### src/rtl/mp_pkg.sv
// -----------------------------------------------------------------------------
// mp_pkg
// Shared definitions for the Green Walker display path: active-low segment
// constants ({g,f,e,d,c,b,a}), the hex-to-segment table, digit/phase counts
// and the glyph-select type used between the controller and the decoder.
// No ports.
// -----------------------------------------------------------------------------
package mp_pkg;

  localparam int NUM_DIGITS = 4;
  localparam int NUM_PHASES = 5;

  localparam logic [6:0] SEG_BLANK = 7'b1111111;
  localparam logic [6:0] SEG_DASH  = 7'b0111111;
  localparam logic [6:0] SEG_P     = 7'b0001100;

  typedef enum logic [1:0] {
    SEL_HEX,
    SEL_BLANK,
    SEL_DASH,
    SEL_P
  } seg_sel_e;

  function automatic logic [6:0] hex2seg(input logic [3:0] value);
    logic [6:0] seg;
    case (value)
      4'h0: seg = 7'b1000000;
      4'h1: seg = 7'b1111001;
      4'h2: seg = 7'b0100100;
      4'h3: seg = 7'b0110000;
      4'h4: seg = 7'b0011001;
      4'h5: seg = 7'b0010010;
      4'h6: seg = 7'b0000010;
      4'h7: seg = 7'b1111000;
      4'h8: seg = 7'b0000000;
      4'h9: seg = 7'b0010000;
      4'hA: seg = 7'b0001000;
      4'hB: seg = 7'b0000011;
      4'hC: seg = 7'b1000110;
      4'hD: seg = 7'b0100001;
      4'hE: seg = 7'b0000110;
      default: seg = 7'b0001110;
    endcase
    return seg;
  endfunction

endpackage

### src/rtl/mp_seg_decoder.sv
// -----------------------------------------------------------------------------
// mp_seg_decoder
// Combinational glyph decoder for one seven-segment digit (active low).
//   value_i : 4-bit hex value, used when sel_i = SEL_HEX
//   sel_i   : glyph select (hex / blank / dash / letter P)
//   seg_o   : {g,f,e,d,c,b,a}, active low
// -----------------------------------------------------------------------------
module mp_seg_decoder
  import mp_pkg::*;
(
  input  logic [3:0] value_i,
  input  seg_sel_e   sel_i,
  output logic [6:0] seg_o
);

  always_comb begin
    // NOTE: every combinational output gets a default first so no path can
    // leave it unassigned and infer a latch.
    seg_o = SEG_BLANK;
    unique case (sel_i)
      SEL_HEX:   seg_o = hex2seg(value_i);
      SEL_BLANK: seg_o = SEG_BLANK;
      SEL_DASH:  seg_o = SEG_DASH;
      SEL_P:     seg_o = SEG_P;
    endcase
  end

endmodule

### src/rtl/mp_display_controller.sv
// -----------------------------------------------------------------------------
// mp_display_controller
// Drives a time-multiplexed 4-digit common-anode seven-segment display and a
// one-hot phase LED bar from the timer controller's phase/countdown/set flags.
// Digit 3..0 shows: "P", phase (or "-"), blank, hex countdown value.
//
// Parameters: SCAN_DIV (cycles per digit, >= 4), BLANK_CYC (anti-ghost blank
//             window at slot start, < SCAN_DIV), BLINK_DIV (blink half-period).
// Ports:
//   clk, rst       : clock, synchronous active-high reset
//   set            : set mode (dp on digit 0, editable digits blink)
//   cur_phase[2:0] : phase number, 0..4 valid
//   seven_num[3:0] : countdown / setting value
//   an[3:0]        : digit anodes, active low
//   seg[6:0]       : {g,f,e,d,c,b,a}, active low
//   dp             : decimal point, active low
//   phase_led[4:0] : one-hot phase, active high
// Build option: define MP_DISP_BLINK_EN to blink digits 0 and 2 in set mode;
// without it set mode is shown by the decimal point only.
// -----------------------------------------------------------------------------
module mp_display_controller
  import mp_pkg::*;
#(
  parameter int SCAN_DIV  = 25000,
  parameter int BLANK_CYC = 16,
  parameter int BLINK_DIV = 6250000
) (
  input  logic       clk,
  input  logic       rst,
  input  logic       set,
  input  logic [2:0] cur_phase,
  input  logic [3:0] seven_num,
  output logic [3:0] an,
  output logic [6:0] seg,
  output logic       dp,
  output logic [4:0] phase_led
);

  localparam int SCAN_W = $clog2(SCAN_DIV);

  // Input registers
  logic       set_q;
  logic [2:0] phase_q;
  logic [3:0] num_q;

  // Scan state
  logic [SCAN_W-1:0] scan_cnt_q, scan_cnt_d;
  logic [1:0]        dig_idx_q, dig_idx_d;

  // Output registers
  logic [3:0] an_q, an_d;
  logic [6:0] seg_q, seg_d;
  logic       dp_q, dp_d;
  logic [4:0] phase_led_q, phase_led_d;

  seg_sel_e   sel;
  logic [3:0] value;

`ifdef MP_DISP_BLINK_EN
  localparam int BLINK_W = $clog2(BLINK_DIV);
  logic [BLINK_W-1:0] blink_cnt_q, blink_cnt_d;
  logic               blink_on_q, blink_on_d;

  always_comb begin
    blink_cnt_d = '0;
    blink_on_d  = 1'b1;
    if (set_q) begin
      if (blink_cnt_q == BLINK_W'(BLINK_DIV - 1)) begin
        blink_cnt_d = '0;
        blink_on_d  = !blink_on_q;
      end else begin
        blink_cnt_d = blink_cnt_q + BLINK_W'(1);
        blink_on_d  = blink_on_q;
      end
    end
  end
`endif

  always_comb begin
    scan_cnt_d = scan_cnt_q + SCAN_W'(1);
    dig_idx_d  = dig_idx_q;
    if (scan_cnt_q == SCAN_W'(SCAN_DIV - 1)) begin
      scan_cnt_d = '0;
      dig_idx_d  = dig_idx_q + 2'd1;
    end

    // Glyph for the digit currently selected by dig_idx_q; an and seg are both
    // derived from this same state so they switch on the same edge.
    value = num_q;
    sel   = SEL_BLANK;
    case (dig_idx_q)
      2'd0: sel = SEL_HEX;
      2'd1: sel = SEL_BLANK;
      2'd2: begin
        value = {1'b0, phase_q};
        sel   = (phase_q < 3'(NUM_PHASES)) ? SEL_HEX : SEL_DASH;
      end
      default: sel = SEL_P;
    endcase
`ifdef MP_DISP_BLINK_EN
    if (set_q && !blink_on_q && (dig_idx_q == 2'd0 || dig_idx_q == 2'd2)) begin
      sel = SEL_BLANK;
    end
`endif

    an_d        = (scan_cnt_q < SCAN_W'(BLANK_CYC)) ? 4'b1111 : ~(4'b0001 << dig_idx_q);
    dp_d        = !(set_q && dig_idx_q == 2'd0);
    phase_led_d = (phase_q < 3'(NUM_PHASES)) ? (5'b00001 << phase_q) : 5'b00000;
  end

  mp_seg_decoder u_seg_decoder (
    .value_i (value),
    .sel_i   (sel),
    .seg_o   (seg_d)
  );

  // NOTE: state uses non-blocking assignments so every register samples the
  // pre-edge value of its neighbours, independent of statement order.
  always_ff @(posedge clk) begin
    // NOTE: reset is sampled on the clock edge, so it only takes effect while
    // the clock is running.
    if (rst) begin
      set_q       <= 1'b0;
      phase_q     <= '0;
      num_q       <= '0;
      scan_cnt_q  <= '0;
      dig_idx_q   <= '0;
      an_q        <= 4'b1111;
      seg_q       <= SEG_BLANK;
      dp_q        <= 1'b1;
      phase_led_q <= '0;
`ifdef MP_DISP_BLINK_EN
      blink_cnt_q <= '0;
      blink_on_q  <= 1'b1;
`endif
    end else begin
      set_q       <= set;
      phase_q     <= cur_phase;
      num_q       <= seven_num;
      scan_cnt_q  <= scan_cnt_d;
      dig_idx_q   <= dig_idx_d;
      an_q        <= an_d;
      seg_q       <= seg_d;
      dp_q        <= dp_d;
      phase_led_q <= phase_led_d;
`ifdef MP_DISP_BLINK_EN
      blink_cnt_q <= blink_cnt_d;
      blink_on_q  <= blink_on_d;
`endif
    end
  end

  assign an        = an_q;
  assign seg       = seg_q;
  assign dp        = dp_q;
  assign phase_led = phase_led_q;

endmodule

### config.mk
export PLATFORM = asap7
export DESIGN_NAME = mp_display_controller
export DESIGN_NICKNAME = d
export VERILOG_FILES = /design/src/rtl/mp_pkg.sv /design/src/rtl/mp_seg_decoder.sv /design/src/rtl/mp_display_controller.sv
export SDC_FILE = /design/constraint.sdc
export NUM_CORES = 1
export LEC_CHECK = 0
export BUFFER_PORTS_ARGS = -buffer_cell BUFx2_ASAP7_75t_R
export CAP_MARGIN = 15
export CORE_MARGIN = 3
export CORE_UTILIZATION = 55
export CORNER = BC
export DETAILED_ROUTE_END_ITERATION = 8
export PLACE_DENSITY = 0.84
export SYNTH_ARGS = -nofsm -noshare
export SYNTH_HDL_FRONTEND = slang
export SYNTH_SLANG_ARGS = --single-unit
### constraint.sdc
# times in ps, capacitances in fF
create_clock -name clk -period 310 [get_ports clk]
set_input_delay 46.5 -clock clk [delete_from_list [all_inputs] [get_ports clk]]
set_output_delay 46.5 -clock clk [all_outputs]
set_load 1 [all_outputs]
==> Word-level counts from Yosys, hierarchy flattened <==
Memories as Yosys holds them, arrays and structs flattened.
Cells that the tools add are included.
{ "classes": {"addsub": 2, "mul": 0, "n_div": 0, "n_lt_le_gt_ge": 2, "n_eq_ne": 6, "n_shift": 2, "n_mux": 4, "n_bitwise": 2, "reduce_logical": 7} }
{ "op_table": {"columns": ["op", "n"], "rows": [
  ["$pmux 7 s4", 1],
  ["$add 15x1->15 const B", 1],
  ["$eq 15x15->1 const B", 1],
  ["$lt 15x5->1 const B", 1],
  ["$eq 2x2->1 const B", 3],
  ["$pmux 2 s3", 1],
  ["$reduce_or 2->1", 3],
  ["$shl 1x3->5 const A", 1],
  ["$eq 2x1->1 const B", 2],
  ["$logic_not 2->1", 2],
  ["$mux 4", 1],
  ["$not 4->4", 1],
  ["$shl 1x2->4 const A", 1],
  ["$lt 3x3->1 const B", 1],
  ["$add 2x1->2 const B", 1],
  ["$mux 2", 1],
  ["$logic_and 1x1->1", 1],
  ["$logic_not 1->1", 1],
  ["$not 1->1", 1]
]} }
{ "totals": {"ff_bits": 42, "latchBits": 0, "ram_bits": 0, "romBits": 112, "input_bits": 10, "out_inout_bits": 17, "wordCells": 35, "memories": 1} }
{ "memory_table": {"columns": ["name", "words", "word_bits", "rd", "rd_clocked_by_memory_dff", "wr", "line", "text"], "rows": [
  ["(no name shown)", 16, 7, 1, 0, 0, "mp_pkg.sv:26", "case (value)"]
]} }

==> Logic depth before layout (Yosys ltp) <==
{ "depth": {"word_depth": 5, "depth_mapped": 7, "ltp_nobuf": 5} }

==> Modules after synthesis <==
Synthesis repeated with hierarchy kept, for this count alone.
{ "hier_totals": {"cells_unflattened": 222, "area_unflattened_um2": 28.679} }
{ "modules_own_cells": {"columns": ["mod", "instances", "cells_each", "area_per_inst_um2", "seq_area_each_um2"], "rows": [
  ["mp_display_controller", 1, 175, 24.130, 12.247],
  ["mp_seg_decoder", 1, 47, 4.549, 0.000]
]} }

==> Worst setup path before layout <==
Ideal clock, no wire load.
{ "synth_path": {"path_type": "register to register", "from": "reg scan_cnt_q[0]", "to": "reg scan_cnt_q[14]", "setup_time_ps": 14.9, "t_arrival_ps": 203.5, "t_required_ps": 295.1, "path_slack_ps": 91.6, "stages_incl_launch_ff": 6, "period_less_slack_ps": 218.4, "cell_sequence": "DFFHQNx1 -> OR5x1 -> OR4x2 -> OR5x1 -> XOR2x2 -> AND2x4"} }
{ "synth_between": {"elab_chain_cells": 2, "word_cells_on_any_way": 3} }
{ "synth_lines": {"columns": ["element", "line", "text"], "rows": [
  ["start: declaration", "mp_display_controller.sv:47", "logic [SCAN_W-1:0] scan_cnt_q, scan_cnt_d;"],
  ["start signal: assignment", "mp_display_controller.sv:140", "scan_cnt_q <= scan_cnt_d;"],
  ["parallel branches: the longest is 2 deep, another holds $add 15x1->15", null, null]
]} }
Parallel ways; which one is timed is not known.
A chain may end at the register's enable or synchronous reset.

==> Worst setup path in the final report <==
Same ends and word-level chain as after synthesis.

==> results.json <==
{
  "die_w_um": 13.1,
  "htree_levels": 2,
  "avgSynthCellArea_um2": 0.128,
  "cts.reportedPaths.clkPinSlew_ps": 28,
  "async_reset_ff_share_pct": 0,
  "cpPeakStageDelay_ps": 52,
  "end_kind": "flop",
  "path_cells": "OR5x1 -> OR4x2 -> OR5x1 -> XOR2x2 -> AND2x4",
  "yosys_warnings": 1,
  "cts_made_buffers": 5,
  "vias_per_cell": 6.20,
  "post-route-period-util_pct": 72.8,
  "fmax_mhz": 4430,
  "finalCriticalPeriod_ps": 226,
  "clkSinkCount": 42,
  "num_vias": 1805,
  "post-route-util_pct": 65.7,
  "core_um2": 47.7,
  "postCtsSetupBuffers": 0,
  "fillers": 256,
  "antennaDiodeCount": 0,
  "worstSetupStartpointType": "flop",
  "maxCapViolations": 0,
  "rows": 25,
  "power_switching_mw": 0.0850,
  "pwr-share-clk_pct": 31.6,
  "synth_nets": 229,
  "pwr-share-seq_pct": 58.0,
  "overflow": 0,
  "critPathBufInv": 0,
  "drive_gt1_share_pct": 32.4,
  "ctsHoldBuffers": 0,
  "drt_iter0_drc": 40,
  "synth_top_flop_cell": "DFFHQNx1",
  "cts.repair.resized": 0,
  "timing_worst_setup_path_type": "flop to flop",
  "register_area_um2": 12.2,
  "worstPathMaxFanout": 7,
  "cts_root_buf": "BUFx2",
  "yosysSeqAreaShare_pct": 43.6,
  "postSynthCellCount": 219,
  "dieArea_um2": 173,
  "route.detailed.drc": 0,
  "arrival_ps": 257,
  "nets": 250,
  "gp_congestion": 0.479,
  "leakage_nw": 19.8,
  "clock_skew_ps": 4.52,
  "ir_worst_vdd_mv": 2.85,
  "grt_pass1_wl_um": 755,
  "ys_types": 28,
  "setup_violations": 0,
  "dp_hpwl_um": 367,
  "power_per_cell_area_mw_per_mm2": 11900,
  "cts_buffer_depth": 2,
  "grt_max_degree": 20,
  "cp.required_ps": 341,
  "drtAntennaViolNets": 0,
  "cts_tree": "done",
  "pin_count": 27,
  "p_int_mw": 0.288,
  "hold_class": "input port to flop",
  "worst_path_dominant_cell_family": "simple AND/OR/NAND/NOR gates",
  "drt_first_pass_iters": 2,
  "multiInputGateArea_um2": 13.7,
  "die_h_um": 13.1,
  "worst_slew_pin_slew_ps": 99.7,
  "timing.slew.headroom_pct": 68.8,
  "grt_pass1_vias": 1596,
  "finalHoldViolCount": 0,
  "ys_ff_latch": 42,
  "finalMaxSlewViolations": 0,
  "avgRoutedWirePerCell_um": 1.59,
  "synth_area_um2": 28.1,
  "crit_top_cell": "OR5x1",
  "cp_slowest_cell": "DFFHQNx1",
  "area_growth_pct": 11.6,
  "rsz0062_at_grt": "no",
  "grt_usage_pct": 3.26,
  "io_buffers": 26,
  "netSwitchingFraction_pct": 22.8,
  "tns_ps": 0,
  "drt_wl_total_um": 462,
  "start_util_pct": 58.8,
  "status": "completed",
  "clkLatencyLatePin_ps": 40,
  "combinationalPowerShare_pct": 10.4
}
-- worst paths after layout --
kind / startpoint / to / slack, ps / depth (start not counted)
worst max register to register: scan_cnt_q[0]$_SDFF_PP0_ / scan_cnt_q[14]$_SDFF_PP0_ / 84 / 5
worst min register to register: set_q$_SDFF_PP0_ / dp$_SDFF_PP1_ / 42 / 1
worst min-delay path: seven_num[1] / num_q[1]$_SDFF_PP0_ / 17 / 2
worst max-delay path: scan_cnt_q[0]$_SDFF_PP0_ / scan_cnt_q[14]$_SDFF_PP0_ / 84 / 5
-- Yosys cell counts, types with 4 or more instances --
cell / n / share of area, %
INVx1: 29 / 4.5
AND3x1: 21 / 6.5
XOR2x2: 5 / 2.9
AND2x2: 19 / 5.9
NOR2x1: 4 / 1.2
OR3x1: 9 / 2.8
AO21x1: 19 / 5.9
AO221x1: 4 / 2.1
OR2x2: 4 / 1.2
NAND2x1: 12 / 3.7
BUFx2: 12 / 3.1
AND4x1: 6 / 2.2
DFFHQNx1: 42 / 44
-- power by group through the flow --
stage          registers, mW  logic (mW)  clock network, mW
6_report               0.216      0.0386              0.118
5_1_grt                0.217      0.0412              0.125
4_1_cts                0.216      0.0391              0.119
3_5_place_dp           0.224      0.0390                  0
3_3_place_gp           0.224      0.0388                  0
2_1_floorplan          0.221      0.0330                  0
-- cells by family after synthesis --
kind of cell | synth area share (%)
and+or+nand+nor | 31.0
DFF | 43.6
buffers and inverters | 7.63
AOI/OAI and AO/OA | 13.8
xor gates and xnor gates | 4.00
-- flip-flops by register name (all words and copies together), names as in the netlist --
name	count
an	4
dig_idx_q	2
dp	1
num_q	4
phase_led	5
phase_q	3
scan_cnt_q	15
seg	7
set_q	1
-- worst register-to-register path: cells and delay by family, from the launching register on --
family	cells	stage delay (ps)
AND/OR/NAND/NOR	4	138
flip-flops	1	52
XOR/XNOR	1	27
-- layer usage --
layer,wire length [um],track usage [%],vias to the layer above,share of wire (%)
M7,0,0,-,0
M6,0,0,0,0
M5,7,0.686,0,1.5
M4,58,2.14,11,13
M3,190,5.34,101,41
M2,206,7.76,916,45
M1,-,-,777,-
-- placed cells by master, fill, tap and decap left out --
| cell type | synthesis | routed |
|---|---|---|
| BUFx4f | 0 | 1 |
| AO221x1 | 4 | 4 |
| OR5x1 | 2 | 2 |
| INVx1 | 29 | 29 |
| BUFx2 | 12 | 32 |
| AO32x1 | 1 | 1 |
| OA21x2 | 3 | 3 |
| AO22x1 | 3 | 3 |
| OR4x2 | 2 | 2 |
| XNOR2x2 | 2 | 2 |
| BUFx12 | 0 | 1 |
| AO21x1 | 19 | 19 |
| AND3x1 | 21 | 21 |
| OAI21x1 | 2 | 2 |
| AOI21x1 | 3 | 3 |
| OR2x2 | 4 | 4 |
| AND2x2 | 19 | 19 |
| AND4x1 | 6 | 6 |
| OR2x4 | 3 | 3 |
| XOR2x2 | 5 | 5 |
| DFFHQNx1 | 42 | 42 |
| OR4x1 | 3 | 3 |
| OR3x1 | 9 | 9 |
| OA211x2 | 2 | 2 |
| NOR2x1 | 4 | 4 |
| AND5x1 | 2 | 2 |
| AND2x4 | 1 | 1 |
| NAND2x1 | 12 | 12 |
| NAND3x1 | 1 | 1 |
| OR3x4 | 3 | 3 |
-- cell type report --
type                    instances  area share (%)
well taps                      50            4.65
clock buffers                   8            2.51
multi-input cells             136            43.7
flip-flops and latches         42            39.1
inverters                      29            4.04
repair buffers                 26            6.04
-- per-stage QoR --
stage	instance area [um2]	power (mW)	setup WS, ps	hold slack, ps	instances
global route	31.4	0.383	77.9	14.8	291
finish	31.4	0.373	84.4	17.0	291
CTS	31.4	0.374	86.3	16.5	291
floorplan	28.1	0.254	91.6	40.8	219
detailed placement	30.6	0.263	84.9	41.5	283
global placement	30.6	0.263	87.5	41.4	283
No activity file was read; power rests on OpenSTA's default activity.
